**config.mk**
```make
export PLATFORM = ihp-sg13g2
export DESIGN_NAME = vc_switch_allocator
export DESIGN_NICKNAME = d
export VERILOG_FILES = /design/src/rtl/vc_switch_allocator.sv
export SDC_FILE = /design/constraint.sdc
export NUM_CORES = 1
export LEC_CHECK = 0
export BUFFER_PORTS_ARGS = -buffer_cell sg13g2_buf_2
export CAP_MARGIN = 0
export CORE_ASPECT_RATIO = 0.75
export CORE_UTILIZATION = 44
export DETAILED_ROUTE_END_ITERATION = 8
export PLACE_DENSITY_LB_ADDON = 0.05
export SYNTH_ARGS = -nofsm -noshare
export SYNTH_HDL_FRONTEND = slang
export SYNTH_SLANG_ARGS = --single-unit
```
**constraint.sdc**
```tcl
create_clock -name clk -period 2.9 [get_ports clk]
set_input_delay 0.58 -clock clk [delete_from_list [all_inputs] [get_ports clk]]
set_output_delay 0.58 -clock clk [all_outputs]
set_load 0.01 [all_outputs]
```
**src/rtl/vc_switch_allocator.sv**
```systemverilog
// vc_switch_allocator: per-VC-plane switch controller.
// Each output port runs a two-state FSM (FREE / RESERVED) with its own
// round-robin pointer. A reservation (worm path) is held until the owning
// input pulses routeRelieve. Grants, input ownership and crossbar selects
// are all registered.
module vc_switch_allocator #(
  parameter int INPUTS        = 4,
  parameter int OUTPUTS       = 4,
  parameter int REQUEST_WIDTH = 2,
  parameter int SEL_WIDTH     = 2
) (
  input  logic                         clk,
  input  logic                         rst,
  input  logic [INPUTS-1:0]            routeReserveRequestValid,
  input  logic [INPUTS*REQUEST_WIDTH-1:0] routeReserveRequest,
  input  logic [INPUTS-1:0]            routeRelieve,
  output logic [INPUTS-1:0]            routeReserveGrant,
  output logic [INPUTS-1:0]            inputReserved,
  output logic [OUTPUTS-1:0]           outputBusy,
  output logic [OUTPUTS*SEL_WIDTH-1:0] outputInputSelect
);

  typedef enum logic {
    FREE     = 1'b0,
    RESERVED = 1'b1
  } state_t;

  // Per-output one-hot contributions, merged below into per-input vectors.
  logic [INPUTS-1:0] take_arr    [OUTPUTS];
  logic [INPUTS-1:0] release_arr [OUTPUTS];

  logic [INPUTS-1:0] take_any;
  logic [INPUTS-1:0] release_any;
  logic [INPUTS-1:0] grant_reg;
  logic [INPUTS-1:0] reserved_reg;

  genvar gi;
  generate
    for (gi = 0; gi < OUTPUTS; gi++) begin : g_out
      state_t                 state_reg;
      logic [SEL_WIDTH-1:0]   owner_reg;
      logic [SEL_WIDTH-1:0]   rr_ptr_reg;
      logic [INPUTS-1:0]      eligible;
      logic [SEL_WIDTH-1:0]   winner;
      logic                   win_valid;
      logic                   owner_relieve;
      logic [SEL_WIDTH-1:0]   rr_next;
      logic [INPUTS-1:0]      take_local;
      logic [INPUTS-1:0]      release_local;

      // An input competes only when it targets this output, owns nothing
      // and is not releasing in the same cycle (relieve wins).
      always_comb begin
        eligible = '0;
        for (int i = 0; i < INPUTS; i++) begin
          eligible[i] = routeReserveRequestValid[i]
                      && (routeReserveRequest[i*REQUEST_WIDTH +: REQUEST_WIDTH]
                          == REQUEST_WIDTH'(gi))
                      && !reserved_reg[i]
                      && !routeRelieve[i];
        end
      end

      // Round-robin pick: first eligible input scanning upward from the pointer.
      always_comb begin
        int idx;
        idx       = 0;
        win_valid = 1'b0;
        winner    = '0;
        for (int k = 0; k < INPUTS; k++) begin
          idx = int'(rr_ptr_reg) + k;
          if (idx >= INPUTS) idx = idx - INPUTS;
          if (!win_valid && eligible[idx]) begin
            win_valid = 1'b1;
            winner    = SEL_WIDTH'(idx);
          end
        end
      end

      // Only the current owner's relieve can free this output.
      always_comb begin
        owner_relieve = 1'b0;
        for (int i = 0; i < INPUTS; i++) begin
          if (owner_reg == SEL_WIDTH'(i) && routeRelieve[i]) owner_relieve = 1'b1;
        end
      end

      assign rr_next = (winner == SEL_WIDTH'(INPUTS - 1)) ? '0 : winner + SEL_WIDTH'(1);

      // One-hot grant and release contributions of this output.
      always_comb begin
        take_local    = '0;
        release_local = '0;
        for (int i = 0; i < INPUTS; i++) begin
          take_local[i]    = (state_reg == FREE) && win_valid
                           && (winner == SEL_WIDTH'(i));
          release_local[i] = (state_reg == RESERVED) && owner_relieve
                           && (owner_reg == SEL_WIDTH'(i));
        end
      end

      assign take_arr[gi]    = take_local;
      assign release_arr[gi] = release_local;

      // Output FSM: a freed output is only arbitrated from the following cycle.
      always_ff @(posedge clk or negedge rst) begin
        if (!rst) begin
          state_reg  <= FREE;
          owner_reg  <= '0;
          rr_ptr_reg <= '0;
        end else begin
          case (state_reg)
            FREE: begin
              if (win_valid) begin
                state_reg  <= RESERVED;
                owner_reg  <= winner;
                rr_ptr_reg <= rr_next;
              end
            end
            RESERVED: begin
              if (owner_relieve) state_reg <= FREE;
            end
            default: state_reg <= FREE;
          endcase
        end
      end

      assign outputBusy[gi] = (state_reg == RESERVED);
      assign outputInputSelect[gi*SEL_WIDTH +: SEL_WIDTH] = owner_reg;
    end
  endgenerate

  // Merge per-output contributions into per-input vectors.
  always_comb begin
    take_any    = '0;
    release_any = '0;
    for (int o = 0; o < OUTPUTS; o++) begin
      take_any    = take_any | take_arr[o];
      release_any = release_any | release_arr[o];
    end
  end

  // Grant pulse and input ownership; take and release never hit the same input.
  always_ff @(posedge clk or negedge rst) begin
    if (!rst) begin
      grant_reg    <= '0;
      reserved_reg <= '0;
    end else begin
      grant_reg    <= take_any;
      reserved_reg <= (reserved_reg & ~release_any) | take_any;
    end
  end

  assign routeReserveGrant = grant_reg;
  assign inputReserved     = reserved_reg;

endmodule

```
**ihp-sg13g2_excerpts/config.mk**
```make
# From ihp-sg13g2/config.mk (excerpt)
# The design's config.mk overrides what is set with ?=.
export DONT_USE_CELLS += \
sg13g2_lgcp_1 \
sg13g2_sighold \
sg13g2_slgcp_1 \
sg13g2_dfrbp_2
export CORE_MARGIN ?= 17.5
export PLACE_DENSITY ?= 0.65
export MIN_ROUTING_LAYER    ?= Metal2
export MAX_ROUTING_LAYER    ?= Metal5
```
**ihp-sg13g2_excerpts/tech.lef**
```lef
# From ihp-sg13g2/lef/sg13g2_tech.lef (excerpt)
LAYER Metal1
  TYPE ROUTING ;
  DIRECTION HORIZONTAL ;
  PITCH 0.42 ;
  WIDTH 0.16 ;
END Metal1
LAYER Metal2
  TYPE ROUTING ;
  DIRECTION VERTICAL ;
  PITCH 0.48 ;
  WIDTH 0.20 ;
END Metal2
LAYER Metal3
  TYPE ROUTING ;
  DIRECTION HORIZONTAL ;
  PITCH 0.42 ;
  WIDTH 0.20 ;
END Metal3
LAYER Metal4
  TYPE ROUTING ;
  DIRECTION VERTICAL ;
  PITCH 0.48 ;
  WIDTH 0.20 ;
END Metal4
LAYER Metal5
  TYPE ROUTING ;
  DIRECTION HORIZONTAL ;
  PITCH 0.42 ;
  WIDTH 0.20 ;
END Metal5
# From ihp-sg13g2/lef/sg13g2_stdcell.lef (excerpt)
SITE CoreSite
  CLASS CORE ;
  SIZE 0.48 BY 3.78 ;
END CoreSite
```
**ihp-sg13g2_excerpts/setRC.tcl**
```tcl
# From ihp-sg13g2/setRC.tcl (excerpt)
# kohm/um and pF/um, for estimates until the routed wires are extracted.
set_layer_rc -layer Metal2 -resistance 2.53519E-03 -capacitance 1.69121E-04
set_layer_rc -layer Metal3 -resistance 1.54329E-03 -capacitance 1.82832E-04
set_layer_rc -layer Metal4 -resistance 6.31424E-04 -capacitance 1.66454E-04
set_layer_rc -layer Metal5 -resistance 6.84051E-04 -capacitance 8.57431E-05
set_wire_rc -signal -resistance 2.07259E-03 -capacitance 1.73072E-04
set_wire_rc -clock -resistance 2.48603E-03 -capacitance 1.44812E-04
```
**ihp-sg13g2_excerpts/cells.lib**
```liberty
/* An excerpt, not the whole library; the values are those that the flow read. Cells: for some kinds
   of gate, the type with the most total area after synthesis (run 1). It also covers part of the
   worst setup path after layout (run 1). Some of that path's arcs have their delay table, in full.
   Of an arc's conditions, only those that set its delay on the path are kept. The other tables are
   samples, cut to their first index points. Everything else is left out. */
/* ihp-sg13g2/lib/sg13g2_stdcell_typ_1p20V_25C.lib */
library (sg13g2_stdcell_typ_1p20V_25C) {
  delay_model : table_lookup;
  capacitive_load_unit (1,pf);
  leakage_power_unit : "1pW";
  time_unit : "1ns";
  voltage_unit : "1V";
  input_threshold_pct_fall : 50;
  input_threshold_pct_rise : 50;
  nom_temperature : 25;
  nom_voltage : 1.2;
  output_threshold_pct_fall : 50;
  output_threshold_pct_rise : 50;
  slew_lower_threshold_pct_fall : 20;
  slew_lower_threshold_pct_rise : 20;
  slew_upper_threshold_pct_fall : 80;
  slew_upper_threshold_pct_rise : 80;
  operating_conditions (sg13g2_stdcell_typ_1p20V_25C) {
    process : 1;
    temperature : 25;
    voltage : 1.2;
  }
  lu_table_template (TIMING_DELAY_7x7ds1) {
    variable_1 : input_net_transition;
    variable_2 : total_output_net_capacitance;
  }
  power_lut_template (passive_POWER_7x1ds1) {
    variable_1 : input_transition_time;
  }
  cell (sg13g2_a221oi_1) {
    area : 14.5152;
    cell_leakage_power : 157.856;
    pin (Y) {
      direction : "output";
      function : "!((A1*A2)+(B1*B2)+C1)";
      timing () {
        related_pin : "B2";
        timing_sense : negative_unate;
        timing_type : combinational;
        when : "(A1 * !A2 * B1 * !C1)";
        cell_rise (TIMING_DELAY_7x7ds1) {
          index_1 ("0.0186, 0.0966, 0.174, 0.3294, 0.6408, 1.263, 2.5074");
          index_2 ("0.001, 0.0234, 0.039, 0.0648, 0.108, 0.18, 0.3");
          values ( \
            "0.107336, 0.3069, 0.444153, 0.670791, 1.05023, 1.68157, 2.73412", \
            "0.136267, 0.33759, 0.475176, 0.70241, 1.08132, 1.71433, 2.76564", \
            "0.157489, 0.364341, 0.502094, 0.729024, 1.10886, 1.74051, 2.79396", \
            "0.190059, 0.415989, 0.55627, 0.784059, 1.16386, 1.79589, 2.8489", \
            "0.23475, 0.5061, 0.657984, 0.894278, 1.27707, 1.90975, 2.9628", \
            "0.292029, 0.639331, 0.81966, 1.08393, 1.48967, 2.13348, 3.18669", \
            "0.375875, 0.83052, 1.06028, 1.38107, 1.84952, 2.54799, 3.6347" \
          );
        }
      }
    }
    pin (A1) {
      direction : "input";
      capacitance : 0.00296655;
    }
    pin (A2) {
      direction : "input";
      capacitance : 0.00300247;
    }
    pin (B1) {
      direction : "input";
      capacitance : 0.00292453;
    }
    pin (B2) {
      direction : "input";
      capacitance : 0.00302059;
    }
    pin (C1) {
      direction : "input";
      capacitance : 0.0028559;
    }
  }
  cell (sg13g2_buf_2) {
    area : 9.072;
    pin (X) {
      direction : "output";
      function : "A";
      timing () {
        related_pin : "A";
        timing_sense : positive_unate;
        timing_type : combinational;
        cell_rise (TIMING_DELAY_7x7ds1) {
          index_1 ("0.0186, 0.0966, 0.174, 0.3294, 0.6408, 1.263, 2.5074");
          index_2 ("0.001, 0.0468, 0.078, 0.1296, 0.216, 0.36, 0.6");
          values ( \
            "0.0560683, 0.126202, 0.169967, 0.241918, 0.362315, 0.562233, 0.895548", \
            "0.0935084, 0.164723, 0.20844, 0.280341, 0.400506, 0.601202, 0.934418", \
            "0.117733, 0.190429, 0.234213, 0.306203, 0.42641, 0.626761, 0.960431", \
            "0.152792, 0.229717, 0.272788, 0.344359, 0.46425, 0.664215, 0.997503", \
            "0.200937, 0.287749, 0.330368, 0.401223, 0.520785, 0.719891, 1.05289", \
            "0.26609, 0.368462, 0.411913, 0.48229, 0.601108, 0.800279, 1.13212", \
            "0.354724, 0.48041, 0.528316, 0.600564, 0.719995, 0.917843, 1.24889" \
          );
        }
      }
    }
    pin (A) {
      direction : "input";
      capacitance : 0.00261926;
    }
  }
  cell (sg13g2_dfrbpq_1) {
    area : 48.9888;
    cell_leakage_power : 510.516;
    pin (Q) {
      direction : "output";
      function : "IQ";
    }
    pin (CLK) {
      direction : "input";
      capacitance : 0.00276968;
      internal_power () {
        rise_power (passive_POWER_7x1ds1) {
          index_1 ("0.0186, 0.0966");
          values ( \
            "0.0110468, 0.0106605" \
          );
        }
      }
    }
    pin (D) {
      direction : "input";
      capacitance : 0.00141962;
    }
    pin (RESET_B) {
      direction : "input";
      capacitance : 0.00508666;
    }
    ff (IQ,IQN) {
      clear : "RESET_B'";
      clocked_on : "CLK";
      next_state : "D";
    }
  }
  cell (sg13g2_mux4_1) {
    area : 38.1024;
    cell_leakage_power : 464.975;
    pin (X) {
      direction : "output";
      function : "(A0*(!S0*!S1))+(A1*(S0*!S1))+(A2*(!S0*S1))+(A3*(S0*S1))";
    }
    pin (A0) {
      direction : "input";
      capacitance : 0.0027824;
    }
    pin (A1) {
      direction : "input";
      capacitance : 0.00275974;
    }
    pin (A2) {
      direction : "input";
      capacitance : 0.00278105;
    }
    pin (A3) {
      direction : "input";
      capacitance : 0.00284281;
    }
    pin (S0) {
      direction : "input";
      capacitance : 0.00824878;
    }
    pin (S1) {
      direction : "input";
      capacitance : 0.00501805;
    }
  }
  cell (sg13g2_nand4_1) {
    area : 10.8864;
    cell_leakage_power : 91.5718;
    pin (Y) {
      direction : "output";
      function : "!(A*B*C*D)";
    }
    pin (A) {
      direction : "input";
      capacitance : 0.00287103;
    }
    pin (B) {
      direction : "input";
      capacitance : 0.00301034;
    }
    pin (C) {
      direction : "input";
      capacitance : 0.00302907;
    }
    pin (D) {
      direction : "input";
      capacitance : 0.00299934;
    }
  }
  cell (sg13g2_nor2b_1) {
    area : 9.072;
    cell_leakage_power : 130.258;
    pin (Y) {
      direction : "output";
      function : "!(A+!B_N)";
    }
    pin (A) {
      direction : "input";
      capacitance : 0.00292348;
    }
    pin (B_N) {
      direction : "input";
      capacitance : 0.00226593;
    }
  }
}
```
# The excerpt's cells in the synthesized netlist (run 1)
# lib_cell n area_um2
set synth_cell_usage {}
lappend synth_cell_usage {dfrbpq_1 28 1371.7}
lappend synth_cell_usage {nand4_1 18 196.0}
lappend synth_cell_usage {a221oi_1 11 159.7}
lappend synth_cell_usage {mux4_1 4 152.4}
lappend synth_cell_usage {nor2b_1 12 108.9}
lappend synth_cell_usage {{types not in the excerpt (23)} 177 1641.7}
lappend synth_cell_usage {total 250 3630.2}

# Worst setup path after layout (run 1), arc by arc
# Extracted parasitics: loads include the wires, and delays are computed at the effective capacitance, not at the whole load.
dict set report layout_path_start {
  kind {input-to-reg}
  port_arrival_ns 0.5800
}
# lib_cell arc edge_in_out input_wire_delay_ns input_transition_ns fanout load_pF cell_delay_ns t_out_ns
set layout_arcs {}
lappend layout_arcs {buf_2 {A to X} {rise to rise} 0.0000 0.0001 1 0.0070 0.0563 0.6364}
lappend layout_arcs {nor2b_2 {B_N to Y} {rise to rise} 0.0001 0.0251 5 0.0220 0.1437 0.7801}
lappend layout_arcs {nand4_1 {D to Y} {rise to fall} 0.0003 0.1106 6 0.0279 0.3292 1.1097}
lappend layout_arcs {a221oi_1 {B2 to Y} {fall to rise} 0.0005 0.3265 3 0.0166 0.3466 1.4568}
lappend layout_arcs {and4_1 {D to X} {rise to rise} 0.0003 0.2855 4 0.0213 0.2888 1.7459}
lappend layout_arcs {a22oi_1 {A2 to Y} {rise to fall} 0.0003 0.1121 2 0.0104 0.1266 1.8728}
lappend layout_arcs {nand3_1 {A to Y} {fall to rise} 0.0002 0.1121 1 0.0026 0.0578 1.9308}
dict set report layout_capture {
  t_arrival_ns 1.9309
  t_required_ns 2.9727
  setup_slack_ns 1.0419
}

==> reports/results.txt, run 1 <==
status -> finished, final reports clean
final hold slack -> 345 ps
Worst-path clk slew -> 50 ps
max-fanout violation count -> 0
largest net degree at the start of global routing -> 9
Routed Antenna Nets -> 0
final setup fails -> 0
tap cells -> 0
HPWL Detailed -> 7240 um
drt pass-1 iters -> 4
sequential element share of the synthesized area -> 0.378
Net Sw Power -> 0.433 mW
DP Area -> 0.00396 sq mm
kind of cell adding the most delay to the critical path -> simple AND/OR/NAND/NOR gates
worst path bufs/invs -> 1
post-CTS setup buffer count -> 0
fmax -> 538 MHz
GR Layer Usage Metal2 -> 0.186
Bufs on Longest Clock Path -> 2
Post-layout nets -> 311
LEAKAGE -> 250 nW
core footprint -> 0.00787 sq mm
synth unique cells -> 28
GRT Total Usage -> 0.0784
H-Tree Depth -> 2
Metal3 WL -> 4380 um
DR WL/cell -> 30.7 um
Final Hold Viols -> 0
Final Cycle Share -> 0.641
GR Util Metal3 -> 0.135
Mapped Nets -> 268
data arrival time of the worst path -> 1930 ps
Congestion Overflow GR -> 0
max_slew headroom -> 0.843
WL Metal2 -> 4220 um
Avg Synthesized Cell Area -> 14.5 sq um
Seq pwr share -> 0.589
mux contribution to synthesized area -> 0.0470
# fillers -> 498
critical path type -> input pin to flip-flop
first-pass GRT wire length -> 13900 um
Final Util -> 0.512
die height -> 114 um
Worst path slowest cell -> a221oi_1
max-slew violations -> 0
Row Count -> 20
Antenna Cells -> 0
input/output buffers -> 37
cts bufs inserted -> 5
Primary FF master, synth -> dfrbpq_1
Die Area -> 0.0159 sq mm
Simple-Gate Fraction of Synth Area -> 0.362
largest family of logic cells by synthesized area -> simple AND/OR/NAND/NOR gates
max incr delay on CP -> 350 ps
hold buffers post-CTS -> 0
Place WS -> 841 ps
vias in the first global route -> 2144
final worst-path setup slack -> 1040 ps
via count -> 2098
grt peak-use layer -> Metal2
clock sink count -> 28
maximum VDD drop -> 4.80 mV
Die Width -> 140 um
crit path max fanout -> 6
Setup Skew -> 5.94 ps
Startpoint Class -> input pin
Worst Tran Pin Value -> 393 ps
fin area -> 0.00403 sq mm
share of post-route cells with drive strength above 1 -> 0.151
Clock Power Share -> 0.100
CTS tree -> done
Metal4 Use GR -> 0
synthesized cell area -> 0.00363 sq mm
RSZ-0062 raised after global routing -> no
final wirelength -> 8950 um
compound-cell area share of the yosys netlist -> 0.157
1st-iter DRT viols -> 159
Layout area overhead -> 11.0%
worst endpoint required time -> 2970 ps
DRC viols -> 0
setup_tns -> 0 ps
register bit total from synthesis -> 28
Via-to-Cell Ratio -> 7.21
post_cts resized -> 0
CP Capture Type -> flip-flop
min-delay worst type -> flip-flop to flip-flop
switching share of total power -> 0.306
CTS root buffer -> buf_4
Multi-input gate area -> 0.00211 sq mm
Ys Warns -> 1
Final min period -> 1860 ps
combinational share of power -> 0.310
Register Area -> 0.00137 sq mm
Cell Pwr Density -> 351 mW/mm^2
initial antenna violation count -> 0
Cells after Synth -> 250
Internal -> 0.982 mW
post-synthesis xor/xnor area fraction -> 0.0160
RD Place Congestion -> 0.499
routed length on Metal4 -> 325 um
crit-path cells -> buf_2 > nor2b_2 > nand4_1 > a221oi_1 > and4_1 > a22oi_1 > nand3_1
IO Pins -> 38
initial cell density of the core -> 0.461
worst-skew pair later-pin latency -> 200 ps
Max Cap Viol -> 0
## placed cells by master (no fill, tap or decap), types with 5 or more instances in the layout
| master | count |
|---|---|
| dfrbpq_1 | 28 |
| a221oi_1 | 11 |
| inv_1 | 16 |
| nand2_1 | 21 |
| a21o_1 | 6 |
| buf_1 | 7 |
| nand4_1 | 18 |
| and2_1 | 9 |
| buf_4 | 5 |
| nor2_1 | 14 |
| nand2b_1 | 6 |
| a22oi_1 | 10 |
| a21oi_1 | 14 |
| nor3_1 | 7 |
| nand3_1 | 18 |
| o21ai_1 | 11 |
| nor2b_1 | 12 |
| and4_1 | 6 |
| buf_2 | 37 |
| nor4_1 | 10 |
## cells in the mapped netlist, drive strengths merged, types with 7 or more instances
library cell   n  area share
a21oi         14       0.035
a221oi        11       0.044
a22oi         10       0.030
and2           9       0.022
buf            8       0.016
dfrbpq        28        0.38
inv           16       0.024
nand2         21       0.042
nand3         18       0.045
nand4         18       0.054
nor2          14       0.028
nor2b         13       0.033
nor3           7       0.017
nor4          10       0.030
o21ai         11       0.027
## routing by layer
layer,part of all wire,up-vias
Metal5,0.0019,-
Metal4,0.036,5
Metal3,0.49,74
Metal2,0.47,970
Metal1,-,1049
## final timing paths
kind	startpoint	to	slack [ps]	cells after the start
min in group asynchronous	rst	g_out[2].rr_ptr_reg[0]$_DFFE_PN0P_	600	1
min	g_out[2].rr_ptr_reg[1]$_DFFE_PN0P_	g_out[2].rr_ptr_reg[1]$_DFFE_PN0P_	350	2
max reg2reg	inputReserved[1]$_DFF_PN0_	routeReserveGrant[3]$_DFF_PN0_	1310	6
max	routeReserveRequestValid[1]	routeReserveGrant[3]$_DFF_PN0_	1040	7
max in group asynchronous	rst	routeReserveGrant[1]$_DFF_PN0_	1660	4
min reg2reg	g_out[2].rr_ptr_reg[1]$_DFFE_PN0P_	g_out[2].rr_ptr_reg[1]$_DFFE_PN0P_	350	2
## tightest hold or removal path, cell delays in order (launching register included)
cell      delay (ps)
dfrbpq_1         220
nand2_1           50
o21ai_1           50
## cells by family (layout without fill, tap and decap cells)
kind of cell / Yosys count / count (layout)
muxes: 5 / 5
DFF: 28 / 28
xor gates and xnor gates: 4 / 4
and+or+nand+nor: 137 / 137
AOI/OAI and AO/OA: 52 / 52
buffers and inverters: 24 / 65
## power groups by stage
stage	Sequential (mW)	Clock, mW	Combinational (mW)
after floorplan	0.813	0	0.274
after global placement	0.844	0	0.443
after detailed placement	0.842	0	0.437
after CTS	0.835	0.147	0.440
after global routing	0.855	0.161	0.485
final	0.834	0.142	0.439
## metrics by stage
stage	power (mW)	std cells
final	1.42	291
after global routing	1.50	291
after CTS	1.42	291
after detailed placement	1.28	286
after global placement	1.29	286
after floorplan	1.09	250
## layout make-up
| class | instances | share of cell area |
|---|---|---|
| inverter | 16 | 0.0216 |
| sequential | 28 | 0.340 |
| timing repair buffer | 44 | 0.0959 |
| clock buffer | 5 | 0.0180 |
| multi-input combinational | 198 | 0.524 |
No activity file was read; power rests on OpenSTA's default activity.
==> run 2, diff against run 1 <==
Clock period 2.9 ns to 1.8 ns, I/O delays scaled along.
==> reports/results.txt, run 2 (synthesis results as in run 1) <==
status -> finished, final reports clean
Most common cell on crit path -> nand4_1
Layout area overhead -> 12.4%
clock sink count -> 28
Antenna Cells -> 0
routed length on Metal4 -> 250 um
GRT Total Usage -> 0.0793
final setup fails -> 0
data arrival time of the worst path -> 1630 ps
DP Area -> 0.00400 sq mm
Startpoint Class -> input pin
fmax -> 640 MHz
reg2reg setup slack -> 300 ps
max_slew headroom -> 0.871
kind of cell adding the most delay to the critical path -> simple AND/OR/NAND/NOR gates
worst endpoint required time -> 1870 ps
HPWL Detailed -> 7360 um
final wirelength -> 8890 um
share of post-route cells with drive strength above 1 -> 0.159
Final Util -> 0.518
Congestion Overflow GR -> 0
LEAKAGE -> 255 nW
maximum VDD drop -> 4.02 mV
worst path bufs/invs -> 1
max-fanout violation count -> 0
Final min period -> 1560 ps
DRC viols -> 0
CTS tree -> done
max-slew violations -> 0
post-CTS setup buffer count -> 0
Cell Pwr Density -> 560 mW/mm^2
Worst-path clk slew -> 50 ps
Multi-input gate area -> 0.00212 sq mm
CP Capture Type -> flip-flop
first-pass GRT wire length -> 14000 um
Worst Tran Pin Value -> 323 ps
DR top layer -> Metal5
crit path max fanout -> 6
fin area -> 0.00408 sq mm
Die Width -> 140 um
largest net degree at the start of global routing -> 9
total power -> 2.29 mW
crit-path cells -> buf_2 > nor2_1 > nand4_1 > and2_1 > or3_1 > a22oi_1 > nand4_1
CTS root buffer -> buf_4
RD Place Congestion -> 0.501
input/output buffers -> 37
core footprint -> 0.00787 sq mm
cts bufs inserted -> 5
Routed Antenna Nets -> 0
vias in the first global route -> 2102
most common cell after layout, fill and taps aside -> buf_2
worst hold path startpoint -> g_out[0].rr_ptr_reg[1]$_DFFE_PN0P_
Bufs on Longest Clock Path -> 2
Register Area -> 0.00137 sq mm
die height -> 114 um
worst r2r dst -> inputReserved[0]$_DFF_PN0_
critical path type -> input pin to flip-flop
drt pass-1 iters -> 4
most frequent cells in the layout -> 39 x buf_2, 28 x dfrbpq_1, 21 x nand2_1
H-Tree Depth -> 2
Die Area -> 0.0159 sq mm
Final Cycle Share -> 0.869
Setup Skew -> 6.98 ps
worst-skew pair later-pin latency -> 190 ps
max incr delay on CP -> 270 ps
Row Count -> 20
Worst Hold Depth -> 2
Via-to-Cell Ratio -> 6.93
initial antenna violation count -> 0
IO Pins -> 38
hold buffers post-CTS -> 0
Final Hold Viols -> 0
RSZ-0062 raised after global routing -> no
WL Metal2 -> 4350 um
initial cell density of the core -> 0.461
Post-layout nets -> 316
# fillers -> 463
Worst path slowest cell -> nor2_1
Max Cap Viol -> 0
reg2reg path depth -> 6
DR WL/cell -> 30.0 um
R2R Path Start -> inputReserved[3]$_DFF_PN0_
via count -> 2051
tap cells -> 0
min-delay worst type -> flip-flop to flip-flop
WHS Endpoint -> g_out[0].rr_ptr_reg[1]$_DFFE_PN0P_
Metal3 WL -> 4280 um
1st-iter DRT viols -> 103
final hold slack -> 339 ps
[run 2: final cells by class]
type / count / share of cell area
inverters: 16 / 0.0213
flip-flops and latches: 28 / 0.336
multi-input cells: 198 / 0.520
repair buffers: 49 / 0.104
clock buffers: 5 / 0.0178
[run 2: worst min-delay path, delay by kind of cell (launching register included)]
kind	cells	cell delay [ps]
flip-flops	1	220
AND/OR/NAND/NOR	1	50
AO/OA/AOI/OAI	1	40
[run 2: report_power, final]
part	internal (mW)	switching, mW
sequential	1.14	0.193
clock	0.103	0.121
combinational	0.340	0.384
[run 2: metal layers]
layer / up-vias / global-route usage
Metal5: - / 0
Metal3: 46 / 0.135
Metal4: 2 / 0
Metal2: 942 / 0.189
Metal1: 1061 / -
[run 2: worst max-delay path by stage]
stage	from	slack, ps	depth (start not counted)	to
after global routing	routeRelieve[3]	100	8	routeReserveGrant[1]$_DFF_PN0_
final	routeRelieve[3]	240	7	inputReserved[0]$_DFF_PN0_
after detailed placement	routeRelieve[3]	-70	7	routeReserveGrant[2]$_DFF_PN0_
after floorplan	routeReserveRequestValid[1]	350	6	inputReserved[3]$_DFF_PN0_
after CTS	routeRelieve[3]	130	7	routeReserveGrant[2]$_DFF_PN0_
after global placement	routeRelieve[3]	-50	7	routeReserveGrant[2]$_DFF_PN0_
[run 2: what timing repair did]
item | CTS | global route
endpoints found under the hold margin | 0 | 0
resized for setup | 0 | 1
endpoints found under the setup margin | 0 | 2
[run 2: metrics by stage]
stage          TNS (ps)  cells  worst slack [ps]
6_report              0    296               237
5_1_grt               0    296               105
4_1_cts               0    296               126
3_5_place_dp       -146    291             -68.0
3_3_place_gp      -66.1    291             -47.6
2_1_floorplan         0    250               354
==> run 3, diff against run 2 <==
Settings changed: CTS_BUF_LIST set to sg13g2_buf_16, RECOVER_POWER set to 25.
==> reports/results.txt, run 3 (synthesis results as in run 1) <==
status -> finished, final reports clean
total power -> 2.65 mW
HPWL Detailed -> 7360 um
combinational share of power -> 0.274
Die Width -> 140 um
hold buffers post-CTS -> 0
Post-layout nets -> 316
worst-skew pair later-pin latency -> 140 ps
min-delay worst type -> flip-flop to flip-flop
RSZ-0062 raised after global routing -> no
final setup fails -> 0
Row Count -> 20
input/output buffers -> 37
CP Capture Type -> flip-flop
Cell Pwr Density -> 625 mW/mm^2
Bufs on Longest Clock Path -> 2
Setup Skew -> 1.76 ps
CTS root buffer -> buf_16
Startpoint Class -> input pin
worst endpoint required time -> 1810 ps
share of post-route cells with drive strength above 1 -> 0.155
most common cell after layout, fill and taps aside -> buf_2
max-fanout violation count -> 0
max_slew headroom -> 0.872
Worst Tran Pin Value -> 322 ps
RD Place Congestion -> 0.501
DR WL/cell -> 30.6 um
Clock Power Share -> 0.218
Antenna Cells -> 0
routed length on Metal4 -> 222 um
fin area -> 0.00423 sq mm
vias in the first global route -> 2116
largest net degree at the start of global routing -> 9
Net Sw Power -> 0.752 mW
reg2reg setup slack -> 310 ps
Metal3 WL -> 4290 um
reg2reg path depth -> 6
Place WS -> -68.0 ps
max-slew violations -> 0
final worst-path setup slack -> 179 ps
initial antenna violation count -> 0
Congestion Overflow GR -> 0
Final Cycle Share -> 0.901
data arrival time of the worst path -> 1630 ps
Worst Hold Depth -> 2
WHS Endpoint -> g_out[0].rr_ptr_reg[1]$_DFFE_PN0P_
GRT Total Usage -> 0.0816
Final Hold Viols -> 0
Worst-path clk slew -> 20 ps
Final min period -> 1620 ps
worst r2r dst -> inputReserved[0]$_DFF_PN0_
Routed Antenna Nets -> 0
clock sink count -> 28
via count -> 2071
DRC viols -> 0
R2R Path Start -> inputReserved[3]$_DFF_PN0_
WL Metal2 -> 4530 um
maximum VDD drop -> 7.56 mV
cts bufs inserted -> 5
final wirelength -> 9040 um
CTS tree -> done
tap cells -> 0
DP Area -> 0.00400 sq mm
Max Cap Viol -> 0
setup_tns -> 0 ps
Die Area -> 0.0159 sq mm
1st-iter DRT viols -> 110
final hold slack -> 332 ps
LEAKAGE -> 249 nW
core footprint -> 0.00787 sq mm
switching share of total power -> 0.284
Via-to-Cell Ratio -> 7.00
Layout area overhead -> 16.6%
H-Tree Depth -> 2
first-pass GRT wire length -> 14200 um
Seq pwr share -> 0.508
IO Pins -> 38
most frequent cells in the layout -> 38 x buf_2, 28 x dfrbpq_1, 21 x nand2_1
die height -> 114 um
Internal -> 1.89 mW
worst hold path startpoint -> g_out[0].rr_ptr_reg[1]$_DFFE_PN0P_
fmax -> 617 MHz
critical path type -> input pin to flip-flop
initial cell density of the core -> 0.461
drt pass-1 iters -> 4
crit path max fanout -> 6
run 3: routing by layer:
layer | vias up | global-route usage | share of wire
Metal5 | - | 0 | 0.00022
Metal1 | 1065 | - | -
Metal4 | 2 | 0 | 0.025
Metal3 | 44 | 0.136 | 0.47
Metal2 | 960 | 0.199 | 0.50
run 3: worst max-delay path, stage by stage:
cell	delay (ps)
buf_2	90
nor2_1	270
nand4_1	250
and2_1	150
or3_1	230
a22oi_1	150
nand4_1	120
run 3: metrics by stage:
step,utilization,instances
finish,0.538,296
global route,0.538,296
CTS,0.537,296
detailed placement,0.508,291
global placement,0.508,291
floorplan,-,250
run 3: area by class of cell:
class | instances | area (sq um)
Fill cell | 456 | 3640
Sequential cell | 28 | 1370
Multi-Input combinational cell | 198 | 2120
Clock buffer | 5 | 227
Inverter | 16 | 87.1
Timing Repair Buffer | 49 | 425
run 3: power groups by stage:
stage	clock (mW)	combinational (mW)	sequential, mW
2_1_floorplan	0	0.442	1.31
3_3_place_gp	0	0.725	1.35
3_5_place_dp	0	0.717	1.35
4_1_cts	0.582	0.723	1.35
5_1_grt	0.603	0.803	1.37
6_report	0.576	0.724	1.35
run 3: how the worst max path moves through the flow:
stage	from	endpoint	cells past startpoint
6_report	routeRelieve[3]	inputReserved[0]$_DFF_PN0_	7
5_1_grt	routeRelieve[3]	routeReserveGrant[0]$_DFF_PN0_	7
4_1_cts	routeRelieve[3]	routeReserveGrant[2]$_DFF_PN0_	7
3_5_place_dp	routeRelieve[3]	routeReserveGrant[2]$_DFF_PN0_	7
3_3_place_gp	routeRelieve[3]	routeReserveGrant[2]$_DFF_PN0_	7
2_1_floorplan	routeReserveRequestValid[1]	inputReserved[3]$_DFF_PN0_	6
run 3: timing repair:
item / CTS / global route
resized for setup: 0 / 1
setup endpoints to repair: 0 / 4
endpoints found under the hold margin: 0 / 0
setup buffers: 0 / 0
